**src/rtl/mac_seq_pkg.sv**
```systemverilog
// Shared types for the multiply-add sequencing arbiter: FSM states, default width, id width.
package mac_seq_pkg;

  localparam int DW_DEF = 32;

  typedef enum logic [2:0] {
    IDLE   = 3'd0,
    SEND_A = 3'd1,
    SEND_B = 3'd2,
    SEND_C = 3'd3,
    WAIT   = 3'd4,
    RESP   = 3'd5
  } state_t;

  function automatic int id_w(input int n);
    return (n > 1) ? $clog2(n) : 1;
  endfunction

endpackage

```
**src/rtl/mac_seq_arbiter_rr_arbiter.sv**
```systemverilog
// Combinational round-robin pick: first requester at or after ptr, wrapping.
module rr_arbiter
  import mac_seq_pkg::*;
#(
  parameter int N_REQ = 4,
  parameter int IW    = id_w(N_REQ)
) (
  input  logic [N_REQ-1:0] req,
  input  logic [IW-1:0]    ptr,
  output logic [N_REQ-1:0] gnt,
  output logic [IW-1:0]    id,
  output logic             hit
);

  always_comb begin
    logic [IW-1:0] k;
    gnt = '0;
    id  = '0;
    hit = 1'b0;
    k   = '0;
    for (int i = 0; i < N_REQ; i++) begin
      k = IW'((int'(ptr) + i) % N_REQ);
      if (!hit && req[k]) begin
        hit    = 1'b1;
        gnt[k] = 1'b1;
        id     = k;
      end
    end
  end

endmodule

```
**src/rtl/mac_seq_arbiter.sv**
```systemverilog
// Round-robin sharing of one 3-beat a*b+c datapath with a ready/valid response channel.
// Optional MAC_SEQ_ARBITER_STATS_EN adds accepted-response counters stat_done/stat_timeout.
module mac_seq_arbiter
  import mac_seq_pkg::*;
#(
  parameter int  N_REQ   = 4,
  parameter int  DW      = DW_DEF,
  parameter int  TIMEOUT = 8,
  localparam int IW      = id_w(N_REQ)
) (
  input  logic                clk,
  input  logic                rst,
  input  logic [N_REQ-1:0]    req,
  input  logic [N_REQ*DW-1:0] op_a,
  input  logic [N_REQ*DW-1:0] op_b,
  input  logic [N_REQ*DW-1:0] op_c,
  output logic [N_REQ-1:0]    gnt,
  output logic                validi,
  output logic [DW-1:0]       data_in,
  input  logic                valido,
  input  logic [DW-1:0]       data_out,
  output logic                rsp_valid,
  input  logic                rsp_ready,
  output logic [IW-1:0]       rsp_id,
  output logic [DW-1:0]       rsp_data,
  output logic                rsp_err
`ifdef MAC_SEQ_ARBITER_STATS_EN
  ,
  output logic [31:0]         stat_done,
  output logic [31:0]         stat_timeout
`endif
);

  localparam int TW = $clog2(TIMEOUT + 1);

  state_t                       state;
  logic [IW-1:0]                ptr;
  logic [IW-1:0]                win_id;
  logic [N_REQ-1:0]             arb_gnt;
  logic                         arb_hit;
  logic [DW-1:0]                a_q, b_q, c_q;
  logic [TW-1:0]                timer;
  logic                         xfer;
  logic [N_REQ-1:0][DW-1:0]     a_v, b_v, c_v;

  assign a_v = op_a;
  assign b_v = op_b;
  assign c_v = op_c;

  rr_arbiter #(.N_REQ(N_REQ), .IW(IW)) u_rr (
    .req (req),
    .ptr (ptr),
    .gnt (arb_gnt),
    .id  (win_id),
    .hit (arb_hit)
  );

  // Grant is visible in the same cycle the request is seen; suppressed while reset is applied.
  assign gnt       = (state == IDLE && rst) ? arb_gnt : '0;
  assign validi    = (state == SEND_A) || (state == SEND_B) || (state == SEND_C);
  assign rsp_valid = (state == RESP);
  assign xfer      = rsp_valid && rsp_ready;

  always_comb begin
    case (state)
      SEND_A:  data_in = a_q;
      SEND_B:  data_in = b_q;
      SEND_C:  data_in = c_q;
      default: data_in = '0;
    endcase
  end

  always_ff @(posedge clk) begin
    if (!rst) begin
      state    <= IDLE;
      ptr      <= '0;
      a_q      <= '0;
      b_q      <= '0;
      c_q      <= '0;
      timer    <= '0;
      rsp_id   <= '0;
      rsp_data <= '0;
      rsp_err  <= 1'b0;
    end else begin
      case (state)
        IDLE: if (arb_hit) begin
          a_q    <= a_v[win_id];
          b_q    <= b_v[win_id];
          c_q    <= c_v[win_id];
          rsp_id <= win_id;
          ptr    <= (win_id == IW'(N_REQ - 1)) ? '0 : win_id + IW'(1);
          state  <= SEND_A;
        end
        SEND_A: state <= SEND_B;
        SEND_B: state <= SEND_C;
        SEND_C: begin
          timer <= '0;
          if (valido) begin
            rsp_data <= data_out;
            rsp_err  <= 1'b0;
            state    <= RESP;
          end else begin
            state    <= WAIT;
          end
        end
        // timer counts elapsed WAIT cycles; the last of TIMEOUT cycles still accepts valido
        WAIT: begin
          if (valido) begin
            rsp_data <= data_out;
            rsp_err  <= 1'b0;
            state    <= RESP;
          end else if (timer == TW'(TIMEOUT - 1)) begin
            rsp_data <= '0;
            rsp_err  <= 1'b1;
            state    <= RESP;
          end else begin
            timer    <= timer + TW'(1);
          end
        end
        RESP: if (rsp_ready) state <= IDLE;
        default: state <= IDLE;
      endcase
    end
  end

`ifdef MAC_SEQ_ARBITER_STATS_EN
  always_ff @(posedge clk) begin
    if (!rst) begin
      stat_done    <= '0;
      stat_timeout <= '0;
    end else if (xfer) begin
      if (rsp_err) stat_timeout <= stat_timeout + 32'd1;
      else         stat_done    <= stat_done + 32'd1;
    end
  end
`else
  logic unused_xfer;
  assign unused_xfer = xfer;
`endif

endmodule

```
**config.mk**
```make
export PLATFORM = ihp-sg13g2
export DESIGN_NAME = mac_seq_arbiter
export DESIGN_NICKNAME = d
export VERILOG_FILES = /design/src/rtl/mac_seq_pkg.sv /design/src/rtl/mac_seq_arbiter_rr_arbiter.sv /design/src/rtl/mac_seq_arbiter.sv
export SDC_FILE = /design/constraint.sdc
export NUM_CORES = 1
export LEC_CHECK = 0
export BUFFER_PORTS_ARGS = -buffer_cell sg13g2_buf_2
export CORE_MARGIN = 17
export CORE_UTILIZATION = 50
export CTS_BUF_LIST = sg13g2_buf_8
export CTS_CLUSTER_DIAMETER = 30
export DETAILED_ROUTE_END_ITERATION = 10
export PLACE_DENSITY = 0.84
export SETUP_SLACK_MARGIN = 0.3
export SLEW_MARGIN = 30
export SYNTH_ARGS = -nofsm -noshare
export SYNTH_HDL_FRONTEND = slang
export SYNTH_SLANG_ARGS = --single-unit
```
**constraint.sdc**
```tcl
create_clock -name clk -period 1.7 [get_ports clk]
set_input_delay 0.17 -clock clk [delete_from_list [all_inputs] [get_ports clk]]
set_output_delay 0.17 -clock clk [all_outputs]
set_load 0.005 [all_outputs]
```
# --- Word level (Yosys, flattened, before mapping) ---
# Cells that the tools add are included.
op_classes:
  n_addsub: 5
  n_lt_le_gt_ge: 9
  eq_ne: 13
  mux: 54
  n_bitwise: 3
  reduce_logical: 19
ops:
  columns: ["operator", "n"]
  rows:
  - ["$bmux W32 S2", 3]
  - ["$mux W32", 6]
  - ["$pmux W32 S3", 1]
  - ["$pmux W32 S2", 1]
  - ["$mux W4", 7]
  - ["$pmux W3 S6", 1]
  - ["$mux W1", 16]
  - ["$lt A2 B3 Y1 const B", 5]
  - ["$mux W3", 4]
  - ["$or A4 B4 Y4", 3]
  - ["$mux W2", 5]
  - ["$reduce_and A3 Y1", 3]
  - ["$bmux W1 S2", 4]
  - ["$demux W1 S2", 4]
  - ["$ge A2 B1 Y1 const B", 4]
  - ["$logic_and A1 B1 Y1", 8]
  - ["$ne A2 B2 Y1 const B", 4]
  - ["$pmux W4 S2", 1]
  - ["$eq A3 B2 Y1 const B", 2]
  - ["$eq A3 B3 Y1 const B", 2]
  - ["$add A2 B1 Y2 const B", 2]
  - ["$add A2 B2 Y2 const B", 2]
  - ["$add A4 B1 Y4 const B", 1]
  - ["$eq A4 B3 Y1 const B", 1]
  - ["other kinds (10)", 13]
word_totals:
  register_bits: 140
  inputBits: 424
  output_inout_bits: 73
  word_cells: 112

# --- Longest topological paths before layout ---
# Gate-level depths: netlist of run 1.
logic_depth:
  depth_word: 14
  mapped_depth: 9

# --- Modules after synthesis ---
# A second synthesis of run 1 with hierarchy kept.
unflattened:
  cells_unflattened: 924
  area_unflattened_um2: 17055.9
modules_own_cells:
  columns: ["mod", "instances", "cells_each", "area_per_inst_um2"]
  rows:
  - ["mac_seq_arbiter", 1, 893, 16752.9]
  - ["rr_arbiter", 1, 31, 303.0]

# --- Worst setup path after synthesis of run 1 ---
# No wires, ideal clock.
synth_path:
  path_type: "input-to-reg"
  start: "input req[2]"
  end: "register a_q[18]"
  setup_time_ps: 121
  t_arrival_ps: 1076
  required_time_ps: 1579
  path_slack_ps: 502
  stages: 9
  path_buffers: 4
  cell_sequence: "buf_8 nor2b_2 a221oi_1 buf_8 buf_16 buf_4 nand3b_1 a21oi_2 or3_1"
synth_between:
  elab_chain_cells: 14
  word_cells_on_any_way: 25
  classes_between: "mux (18); reduce/logical (7)"
synth_rtl:
  columns: ["item", "line_no", "text"]
  rows:
  - ["start, declared", "mac_seq_arbiter.sv:13", "input logic [N_REQ-1:0] req,"]
  - ["$bmux W1 S2", "mac_seq_arbiter_rr_arbiter.sv:23", "if (!hit && req[k]) begin"]
  - ["$mux W1 (not written as such)", "mac_seq_arbiter_rr_arbiter.sv:23", null]
  - ["$mux W1", "mac_seq_arbiter_rr_arbiter.sv:23", null]
  - ["$logic_not A1 Y1", "mac_seq_arbiter_rr_arbiter.sv:23", null]
  - ["$logic_and A1 B1 Y1", "mac_seq_arbiter_rr_arbiter.sv:23", null]
  - ["$mux W1", "mac_seq_arbiter_rr_arbiter.sv:23", null]
  - ["$logic_not A1 Y1", "mac_seq_arbiter_rr_arbiter.sv:23", null]
  - ["$logic_and A1 B1 Y1", "mac_seq_arbiter_rr_arbiter.sv:23", null]
  - ["$mux W1", "mac_seq_arbiter_rr_arbiter.sv:23", null]
  - ["$logic_not A1 Y1", "mac_seq_arbiter_rr_arbiter.sv:23", null]
  - ["$logic_and A1 B1 Y1", "mac_seq_arbiter_rr_arbiter.sv:23", null]
  - ["$mux W2", "mac_seq_arbiter_rr_arbiter.sv:23", null]
  - ["$bmux W32 S2", "mac_seq_arbiter.sv:87", "a_q <= a_v[win_id];"]
  - ["$mux W32 (not written as such)", "mac_seq_arbiter.sv:87", null]
  - ["end signal, assigned", "mac_seq_arbiter.sv:87", null]
  - ["end, declared", "mac_seq_arbiter.sv:41", "logic [DW-1:0] a_q, b_q, c_q;"]
# Parallel ways exist; a longest one is shown, timed or not. The select of a mux whose other input is x is not followed.
# A chain may end at the register's enable or synchronous reset.

# --- Worst setup path in the final report of run 1 ---
layout_path:
  start: "register ptr[0]"
  end: "register b_q[21]"
layout_between:
  elab_chain_cells: 14
  word_cells_on_any_way: 28
  classes_between: "add/sub (3); mux (18); reduce/logical (7)"
layout_rtl:
  columns: ["item", "line_no", "text"]
  rows:
  - ["start, declared", "mac_seq_arbiter.sv:37", "logic [IW-1:0] ptr;"]
  - ["start signal, assigned", "mac_seq_arbiter.sv:91", "ptr <= (win_id == IW'(N_REQ - 1)) ? '0 : win_id + IW'(1);"]
  - ["branches (longest 14 deep; another with $add A2 B1 Y2)", null, null]
  - ["end signal, assigned", "mac_seq_arbiter.sv:88", "b_q <= b_v[win_id];"]
  - ["end, declared", "mac_seq_arbiter.sv:41", null]
# Several ways; the timed one is not identified. The select of a mux whose other input is x is not followed.

==> flow_metrics.py, run 1 <==
metrics = {
    "power": {
        "switchingPower_mw": 3.334,
        "p_int_mw": 9.381,
        "clkPwrFrac_pct": 25.7,
        "p_total_mw": 12.72,
        "p_per_area_nw_per_um2": 406.6,
        "pwr-share-seq_pct": 42.2,
        "ir_drop_mv": 7.861,
        "p_comb_share_pct": 32.1,
        "power_leakage_nw": 931.0,
        "p_sw_share_pct": 26.22,
    },
    "synth": {
        "ys_seq_area_share_pct": 32.58,
        "synth_top_cell_by_area": "dfrbpq_1",
        "yosys-top-cells-area": "dfrbpq_1, nand3b_1, o21ai_1, a221oi_1, or3_1",
        "synth_area_um2": 21050,
        "netlist_instances": 1389,
        "post_synth_and_or_nand_nor_area_fraction_pct": 28.11,
        "synth_xor_area_share_pct": 0,
        "synth_comb_area_leader": "simple AND/OR/NAND/NOR gates",
        "synthTopCellsByCount": "nand3b_1, o21ai_1, dfrbpq_1, a21oi_1, and2_1",
        "syn_avg_cell_area_um2": 15.16,
        "ys_ff_latch": 140,
        "synth_top_area_share_pct": 32.58,
        "synthMuxAreaShare_pct": 2.930,
        "synth-main-ff-cell": "dfrbpq_1",
        "ys_warn_count": 1,
        "synth-compound-area-share_pct": 23.96,
        "synth.distinct_cells": 32,
    },
    "global_route": {
        "grt_pass1_wl_um": 103000,
        "overflow": 0,
        "grt_pass1_vias": 13870,
        "top_usage_layer": "Metal2",
        "gr-usage-metal2_pct": 39.64,
        "grt_max_degree": 17,
        "grtUsagemetal4_pct": 1.090,
        "use_metal3_pct": 24.14,
        "track_usage_pct": 15.76,
        "grt_antenna_before_repair": 0,
    },
    "route": {
        "wl_metal2_um": 37330,
        "dr_wl_metal4_um": 7621,
        "wire_per_inst_um": 33.69,
        "postRouteAntennaNets": 0,
        "viasPerCell": 6.593,
        "first_iter_violations": 1499,
        "drc": 0,
        "wl_metal3_um": 32300,
        "vias": 15130,
        "dr.pass1.iters": 5,
        "wirelength_um": 77320,
    },
    "cts": {
        "cts_buffers": 49,
        "clkTransAtPathRegs_ps": 30,
        "cts_tree": "done",
        "clockRootBuffer": "buf_8",
        "clk_latency_ps": 310,
        "cts_max_level": 5,
        "cts_buffer_depth": 3,
        "cts.sinks": 140,
    },
    "final_layout": {
        "fin_nets": 2709,
        "area_growth_syn_to_layout_pct": 48.54,
        "drive_above_1_share_pct": 37.47,
        "diodes": 0,
        "stdcell_area_um2": 31270,
        "fillerInstances": 1612,
        "layout.cells.non_filler": 2295,
        "post-route-util_pct": 76.34,
    },
    "critical_path": {
        "crit_path_end_kind": "flip-flop",
        "arrival_ps": 1720,
        "required_ps": 1880,
        "worstSetupPathType": "reg2reg",
        "critical_path.startpoint_type": "flip-flop",
        "critPathMaxFanout": 8,
        "cp-startpoint": "ptr[0]",
        "r2r-start": "ptr[0]",
        "r2r-end": "b_q[21]",
        "reg2reg_depth": 10,
        "r2r_slack_ps": 160,
    },
    "hold_path": {
        "hold_path_depth": 3,
        "min_from": "data_out[22]",
        "hold_class": "in2reg",
        "min_to": "rsp_data[22]",
    },
    "floorplan": {
        "core_area_um2": 40970,
        "dieArea_um2": 57210,
        "die_y_um": 239.2,
        "die_x_um": 239.2,
        "start_util_pct": 51.39,
        "n_tap_cell": 0,
        "std_cell_rows": 53,
        "io_pins": 497,
    },
    "sta": {
        "rsz0062_at_grt": "true",
        "relSlewSlack_pct": 88.81,
        "worst_slack_ps": 163.3,
        "drv_fanout": 1,
        "max_freq_ghz": 0.6507,
        "min_period_ps": 1537,
        "setup_violations": 0,
        "holdWs_ps": 49.49,
        "worst_slew_pin_slew_ps": 280.5,
        "fin_skew_ps": 10.33,
        "period_share_pct": 90.40,
        "fin_setup_tns_ps": 0,
        "hold_violations": 0,
        "slew_viol_final": 0,
    },
    "place": {
        "dp.final_hpwl_um": 58720,
        "dp_slack_ps": 58.29,
        "io_buffers": 496,
        "place_inst": 2150,
        "postPlaceCellArea_um2": 26600,
        "gp_congestion": 0.6325,
    },
    "run": {
        "cap_violations": 0,
    },
    "run_status": {
        "violations": "fanout limit",
        "status": "finished with violations",
    },
}
## power groups by stage
stage	clock network [mW]	logic, mW	registers [mW]
floorplan	0	2.11	5.23
global placement	0	2.94	5.39
detailed placement	0	3.02	5.39
CTS	3.24	3.28	5.36
global route	3.42	4.31	5.40
finish	3.27	4.08	5.36
## worst max path at each step
stage               slack, ps  cells past startpoint       to
global route              100                      7   gnt[3]
CTS                       250                      8   gnt[3]
floorplan                 500                      9  a_q[18]
detailed placement         60                     11  c_q[27]
global placement          150                     10  b_q[21]
finish                    160                     10  b_q[21]
## registers in the layout, summed over array words and instances (netlist names)
register and count:
c_q 32, a_q 32, ptr 2, state 3, b_q 32, rsp_data 32, timer 4, rsp_id 2
rsp_err 1
## critical path, stage by stage (launching register included)
cell and delay [ps]:
dfrbpq_2 220, inv_4 40, a221oi_1 210, buf_8 150, buf_16 90, buf_16 90, buf_16 70, buf_16 60
o21ai_1 70, a221oi_1 260, or3_1 150
## final cells by class
| cell class | count | area, µm² | share of cell area [%] |
|---|---|---|---|
| multi-input cells | 1057 | 11810 | 37.77 |
| repair buffers | 888 | 10300 | 32.93 |
| flip-flops and latches | 140 | 6868 | 21.96 |
| clock buffers | 49 | 1156 | 3.696 |
| tie cells | 140 | 1016 | 3.249 |
| clock inverters | 12 | 65.32 | 0.2089 |
| inverters | 9 | 56.25 | 0.1799 |
## timing repair
item	4_1_cts	5_1_grt
hold buffers	0	0
cloned	0	0
setup buffers	20	64
pin swaps	34	127
hold endpoints to repair	0	0
gates resized for setup	159	254
endpoints found under the setup margin	135	149
## cells by family after synthesis
family,count (synthesis)
and+or+nand+nor,545
other,1
AOI/OAI and AO/OA,478
buffers and inverters,191
muxes,34
DFF,140
## cell usage in the layout (no fill, tap or decap), drive strengths merged, types with 34 or more instances in the layout
| cell | instances |
|---|---|
| nand3 | 35 |
| tiehi | 140 |
| or3 | 96 |
| a21oi | 148 |
| nand3b | 200 |
| nor2 | 39 |
| dfrbpq | 140 |
| mux2 | 34 |
| a221oi | 97 |
| nand2 | 48 |
| o21ai | 200 |
| buf | 937 |
| and2 | 101 |
## metal layers
layer   vias up  part of all wire (%)
Metal2     7138                    48
Metal1     6917                     -
Metal4       20                   9.9
Metal5        -                 0.097
Metal3     1055                    42
No activity file was read; power rests on OpenSTA's default activity.
==> run 2, diff against run 1 <==
- REMOVE_ABC_BUFFERS: unset -> 1
==> flow_metrics.py, run 2 (synthesis gave the netlist of run 1 again) <==
metrics = {
    "power": {
        "power_leakage_nw": 907.6,
        "ir_drop_mv": 10.08,
        "p_per_area_nw_per_um2": 397.3,
    },
    "cts": {
        "clkTransAtPathRegs_ps": 30,
        "clk_latency_ps": 300,
        "cts_tree": "done",
        "cts_buffers": 49,
        "cts_max_level": 5,
        "cts.sinks": 140,
        "holdBufCountCts": 0,
        "cts_buffer_depth": 3,
        "clockRootBuffer": "buf_8",
    },
    "floorplan": {
        "std_cell_rows": 53,
        "core_area_um2": 40970,
        "die_y_um": 239.2,
        "io_pins": 497,
        "die_x_um": 239.2,
        "dieArea_um2": 57210,
        "n_tap_cell": 0,
        "start_util_pct": 51.39,
    },
    "sta": {
        "worst_slew_pin_slew_ps": 286.4,
        "relSlewSlack_pct": 88.58,
        "setup_violations": 0,
        "rsz0062_at_grt": "true",
        "max_freq_ghz": 0.6143,
        "min_period_ps": 1628,
        "fin_setup_tns_ps": 0,
        "period_share_pct": 95.76,
        "slew_viol_final": 0,
        "worst_slack_ps": 72.12,
        "fin_skew_ps": 5.900,
        "drv_fanout": 1,
        "hold_violations": 0,
    },
    "final_layout": {
        "layout_common_cells": "buf_2, nand3b_1, o21ai_1",
        "area_growth_syn_to_layout_pct": 51.68,
        "diodes": 0,
        "layout_commonest_cell": "buf_2",
        "fin_nets": 2723,
        "drive_above_1_share_pct": 39.50,
    },
    "global_route": {
        "grt_max_degree": 17,
        "grt_pass1_wl_um": 100900,
        "grt_pass1_vias": 14200,
        "grt_antenna_before_repair": 0,
        "overflow": 0,
        "track_usage_pct": 15.26,
    },
    "critical_path": {
        "critPathMaxFanout": 7,
        "arrival_ps": 1800,
        "worstSetupPathType": "reg2reg",
        "crit_path_end_kind": "flip-flop",
        "critical_path.startpoint_type": "flip-flop",
        "cp-startpoint": "state[1]",
        "reg2reg_depth": 12,
        "required_ps": 1880,
        "r2r-start": "state[1]",
    },
    "hold_path": {
        "hold_class": "in2reg",
        "min_from": "data_out[12]",
        "hold_path_depth": 3,
    },
    "route": {
        "postRouteAntennaNets": 0,
        "first_iter_violations": 1825,
        "wirelength_um": 76100,
        "wire_per_inst_um": 32.96,
        "dr.pass1.iters": 5,
        "vias": 15380,
        "viasPerCell": 6.663,
        "drc": 0,
    },
    "run_status": {
        "violations": "fanout limit",
        "status": "finished with violations",
    },
    "place": {
        "gp_congestion": 0.6433,
        "dp_slack_ps": 40.35,
        "io_buffers": 496,
        "dp.final_hpwl_um": 55050,
    },
    "run": {
        "cap_violations": 0,
    },
}
## run 2: cell types whose count changed in the layout (fill, tap and decap cells not counted), moves of 2 or more
cell	previous run	this run
buf_4	38	30
nor2_1	23	21
buf_8	122	130
a21oi_2	48	94
buf_16	35	41
nor2_2	16	18
buf_1	162	174
a21oi_1	100	54
buf_2	580	576
## run 2: layout make-up
type	instances	area [µm²]
multi-input cells	1057	12080
repair buffers	902	10690
fillers	1555	9034
flip-flops and latches	140	6868
clock buffers	49	1156
tie cells	140	1016
clock inverters	12	65.32
inverters	9	56.25
## run 2: worst max-delay path: stages, from the launching register on
cell	delay [ps]
dfrbpq_2	210
nor3_2	120
and2_2	130
nand4_1	180
buf_8	140
buf_1	80
buf_8	80
buf_16	90
buf_16	80
buf_16	70
buf_4	80
a21oi_2	110
or3_1	130
## run 2: per-layer routing
metal | vias up | track usage [%] | routed length, µm
Metal5 | - | 0 | 216
Metal4 | 32 | 0.7924 | 6490
Metal3 | 1104 | 24.54 | 32780
Metal2 | 7302 | 37.15 | 36620
Metal1 | 6946 | - | -
## run 2: path summary, 6_finish.rpt
kind | endpoint | slack [ps]
worst min register to register | timer[3] | 300
worst max register to register | b_q[20] | 70
worst max-delay path | b_q[20] | 70
worst min-delay path | rsp_data[12] | 50
## run 2: stage by stage
step                      hold WS, ps  util, %  power [mW]  cells  area [µm²]
final                           48.55    77.95       12.69   2309       31930
after global routing            23.80    77.95       13.11   2309       31930
after CTS                       23.69    72.07       11.91   2255       29520
after detailed placement        285.9    64.95       8.300   2146       26610
after global placement          279.2    64.90       8.200   2143       26580
after floorplan                 251.7        -       8.294   1346       19500
## run 2: repair_timing
action / in CTS / in global routing
gates resized for setup: 222 / 238
setup buffers: 48 / 54
setup endpoints to repair: 160 / 165
hold endpoints to repair: 0 / 0
pin swaps: 68 / 168
## run 2: power breakdown
group          total [mW]  switching (mW)  internal, mW
Clock                3.27            1.14          2.13
Sequential           5.28           0.172          5.10
Combinational        4.14            1.98          2.16
Total                12.7            3.29          9.40
==> run 3, diff against run 2 <==
- MAX_ROUTING_LAYER: unset -> Metal4
- PLACE_DENSITY: 0.84 -> unset
- PLACE_DENSITY_LB_ADDON: unset -> 0.15
- RECOVER_POWER: unset -> 25
==> flow_metrics.py, run 3 (synthesis gave the netlist of run 1 again) <==
metrics = {
    "route": {
        "dr.pass1.iters": 5,
        "viasPerCell": 6.251,
        "wirelength_um": 70070,
        "wire_per_inst_um": 30.48,
        "drc": 0,
        "vias": 14370,
        "postRouteAntennaNets": 0,
        "first_iter_violations": 1217,
    },
    "hold_path": {
        "min_from": "data_out[21]",
        "hold_path_depth": 3,
        "hold_class": "in2reg",
    },
    "final_layout": {
        "layout_common_cells": "buf_2, nand3b_1, o21ai_1",
        "fin_nets": 2713,
        "regArea_um2": 6866,
        "drive_above_1_share_pct": 37.67,
        "diodes": 0,
        "layout_commonest_cell": "buf_2",
        "post-route-util_pct": 77.51,
        "fillerInstances": 1688,
        "stdcell_area_um2": 31750,
        "area_growth_syn_to_layout_pct": 50.82,
        "multi_input_area_um2": 11880,
    },
    "sta": {
        "drv_fanout": 1,
        "min_period_ps": 1577,
        "max_freq_ghz": 0.6343,
        "slew_viol_final": 0,
        "worst_slew_pin_slew_ps": 270.1,
        "relSlewSlack_pct": 89.23,
        "setup_violations": 0,
        "period_share_pct": 92.74,
        "hold_violations": 0,
        "fin_skew_ps": 5.914,
        "worst_slack_ps": 123.4,
        "rsz0062_at_grt": "true",
        "holdWs_ps": 54.16,
    },
    "place": {
        "dp_slack_ps": -217.1,
        "postPlaceCellArea_um2": 26590,
        "dp.final_hpwl_um": 54340,
        "gp_congestion": 0.7872,
        "io_buffers": 496,
    },
    "critical_path": {
        "cp_num_cells": 8,
        "critPathMaxFanout": 8,
        "critical_path.startpoint_type": "flip-flop",
        "cp_cell_sequence": "buf_8 > buf_8 > buf_16 > nor2b_1 > buf_8 > a22oi_1 > nor2_2 > buf_2",
        "critPathMaxStageDelay_ps": 220,
        "r2r-start": "ptr[0]",
        "arrival_ps": 1410,
        "cp_num_buf_inv": 5,
        "cp-startpoint": "state[0]",
        "worstSetupPathType": "reg2out",
        "crit_path_end_kind": "output port",
        "required_ps": 1530,
        "reg2reg_depth": 12,
        "crit_slowest_cell": "dfrbpq_2",
        "crit_top_cell": "buf_8",
        "cp_top_family": "buffers and inverters",
    },
    "power": {
        "clkPwrFrac_pct": 25.6,
        "ir_drop_mv": 14.15,
        "p_total_mw": 12.70,
        "pwr-share-seq_pct": 41.5,
        "p_int_mw": 9.533,
        "power_leakage_nw": 892.5,
        "p_per_area_nw_per_um2": 399.9,
        "p_sw_share_pct": 24.91,
        "p_comb_share_pct": 32.9,
        "switchingPower_mw": 3.163,
    },
    "run_status": {
        "violations": "fanout limit",
        "status": "finished with violations",
    },
    "cts": {
        "cts_buffers": 49,
        "cts.sinks": 140,
        "clkTransAtPathRegs_ps": 30,
        "cts_tree": "done",
        "holdBufCountCts": 0,
        "clockRootBuffer": "buf_8",
        "clk_latency_ps": 300,
        "cts_buffer_depth": 3,
        "cts_max_level": 5,
    },
    "floorplan": {
        "std_cell_rows": 53,
        "start_util_pct": 51.39,
        "dieArea_um2": 57210,
        "die_y_um": 239.2,
        "io_pins": 497,
        "n_tap_cell": 0,
        "core_area_um2": 40970,
        "die_x_um": 239.2,
    },
    "global_route": {
        "gr-usage-metal2_pct": 36.42,
        "grtUsagemetal4_pct": 0.4724,
        "use_metal3_pct": 23.11,
        "grt_pass1_vias": 13810,
        "overflow": 0,
        "grt_antenna_before_repair": 0,
        "track_usage_pct": 20.27,
        "top_usage_layer": "Metal2",
        "grt_max_degree": 17,
        "grt_pass1_wl_um": 97750,
    },
    "run": {
        "cap_violations": 0,
    },
}
## run 3: area by class of cell
type	instances	area share, %
Multi-Input combinational cell	1057	37.43
Timing Repair Buffer	892	33.73
Sequential cell	140	21.62
Clock buffer	49	3.640
Tie cell	140	3.200
Clock inverter	12	0.2057
Inverter	9	0.1771
## run 3: timing repair
| action | CTS | global route |
|---|---|---|
| gates resized for setup | 172 | 326 |
| setup buffers | 24 | 61 |
| endpoints found under the setup margin | 159 | 146 |
| pin swaps | 38 | 175 |
## run 3: worst register-to-register path: stages, from the launching register on
cell and delay, ps:
dfrbpq_1 260, inv_4 40, a221oi_1 150, buf_2 160, buf_2 110, buf_8 70, buf_16 80, buf_16 80
buf_16 70, buf_16 60, o21ai_1 70, a221oi_1 160, or3_1 120
## run 3: worst paths after layout
| check | to | slack [ps] |
|---|---|---|
| hold / removal | rsp_data[21] | 50 |
| setup reg to reg | c_q[8] | 160 |
| hold reg to reg | rsp_data[23] | 290 |
| setup / recovery | data_in[23] | 120 |
## run 3: per-layer routing
layer / up-vias / share of wire [%] / wire length (µm)
Metal3: 740 / 43 / 30010
Metal2: 6697 / 51 / 35440
Metal5: - / 0 / 0
Metal1: 6934 / - / -
Metal4: 0 / 6.6 / 4625
## run 3: power groups by stage
stage               clock network, mW  registers (mW)  logic, mW
floorplan                           0            5.27       3.03
global placement                    0            5.28       2.92
detailed placement                  0            5.30       2.97
CTS                              3.26            5.26       3.22
global route                     3.43            5.29       4.45
finish                           3.25            5.26       4.18
## run 3: per-stage QoR
| stage | setup TNS [ps] | std cells |
|---|---|---|
| 6_report | 0 | 2299 |
| 3_3_place_gp | -620.9 | 2149 |
| 2_1_floorplan | -972960 | 1346 |
| 5_1_grt | 0 | 2299 |
| 4_1_cts | 0 | 2238 |
| 3_5_place_dp | -4249 | 2153 |
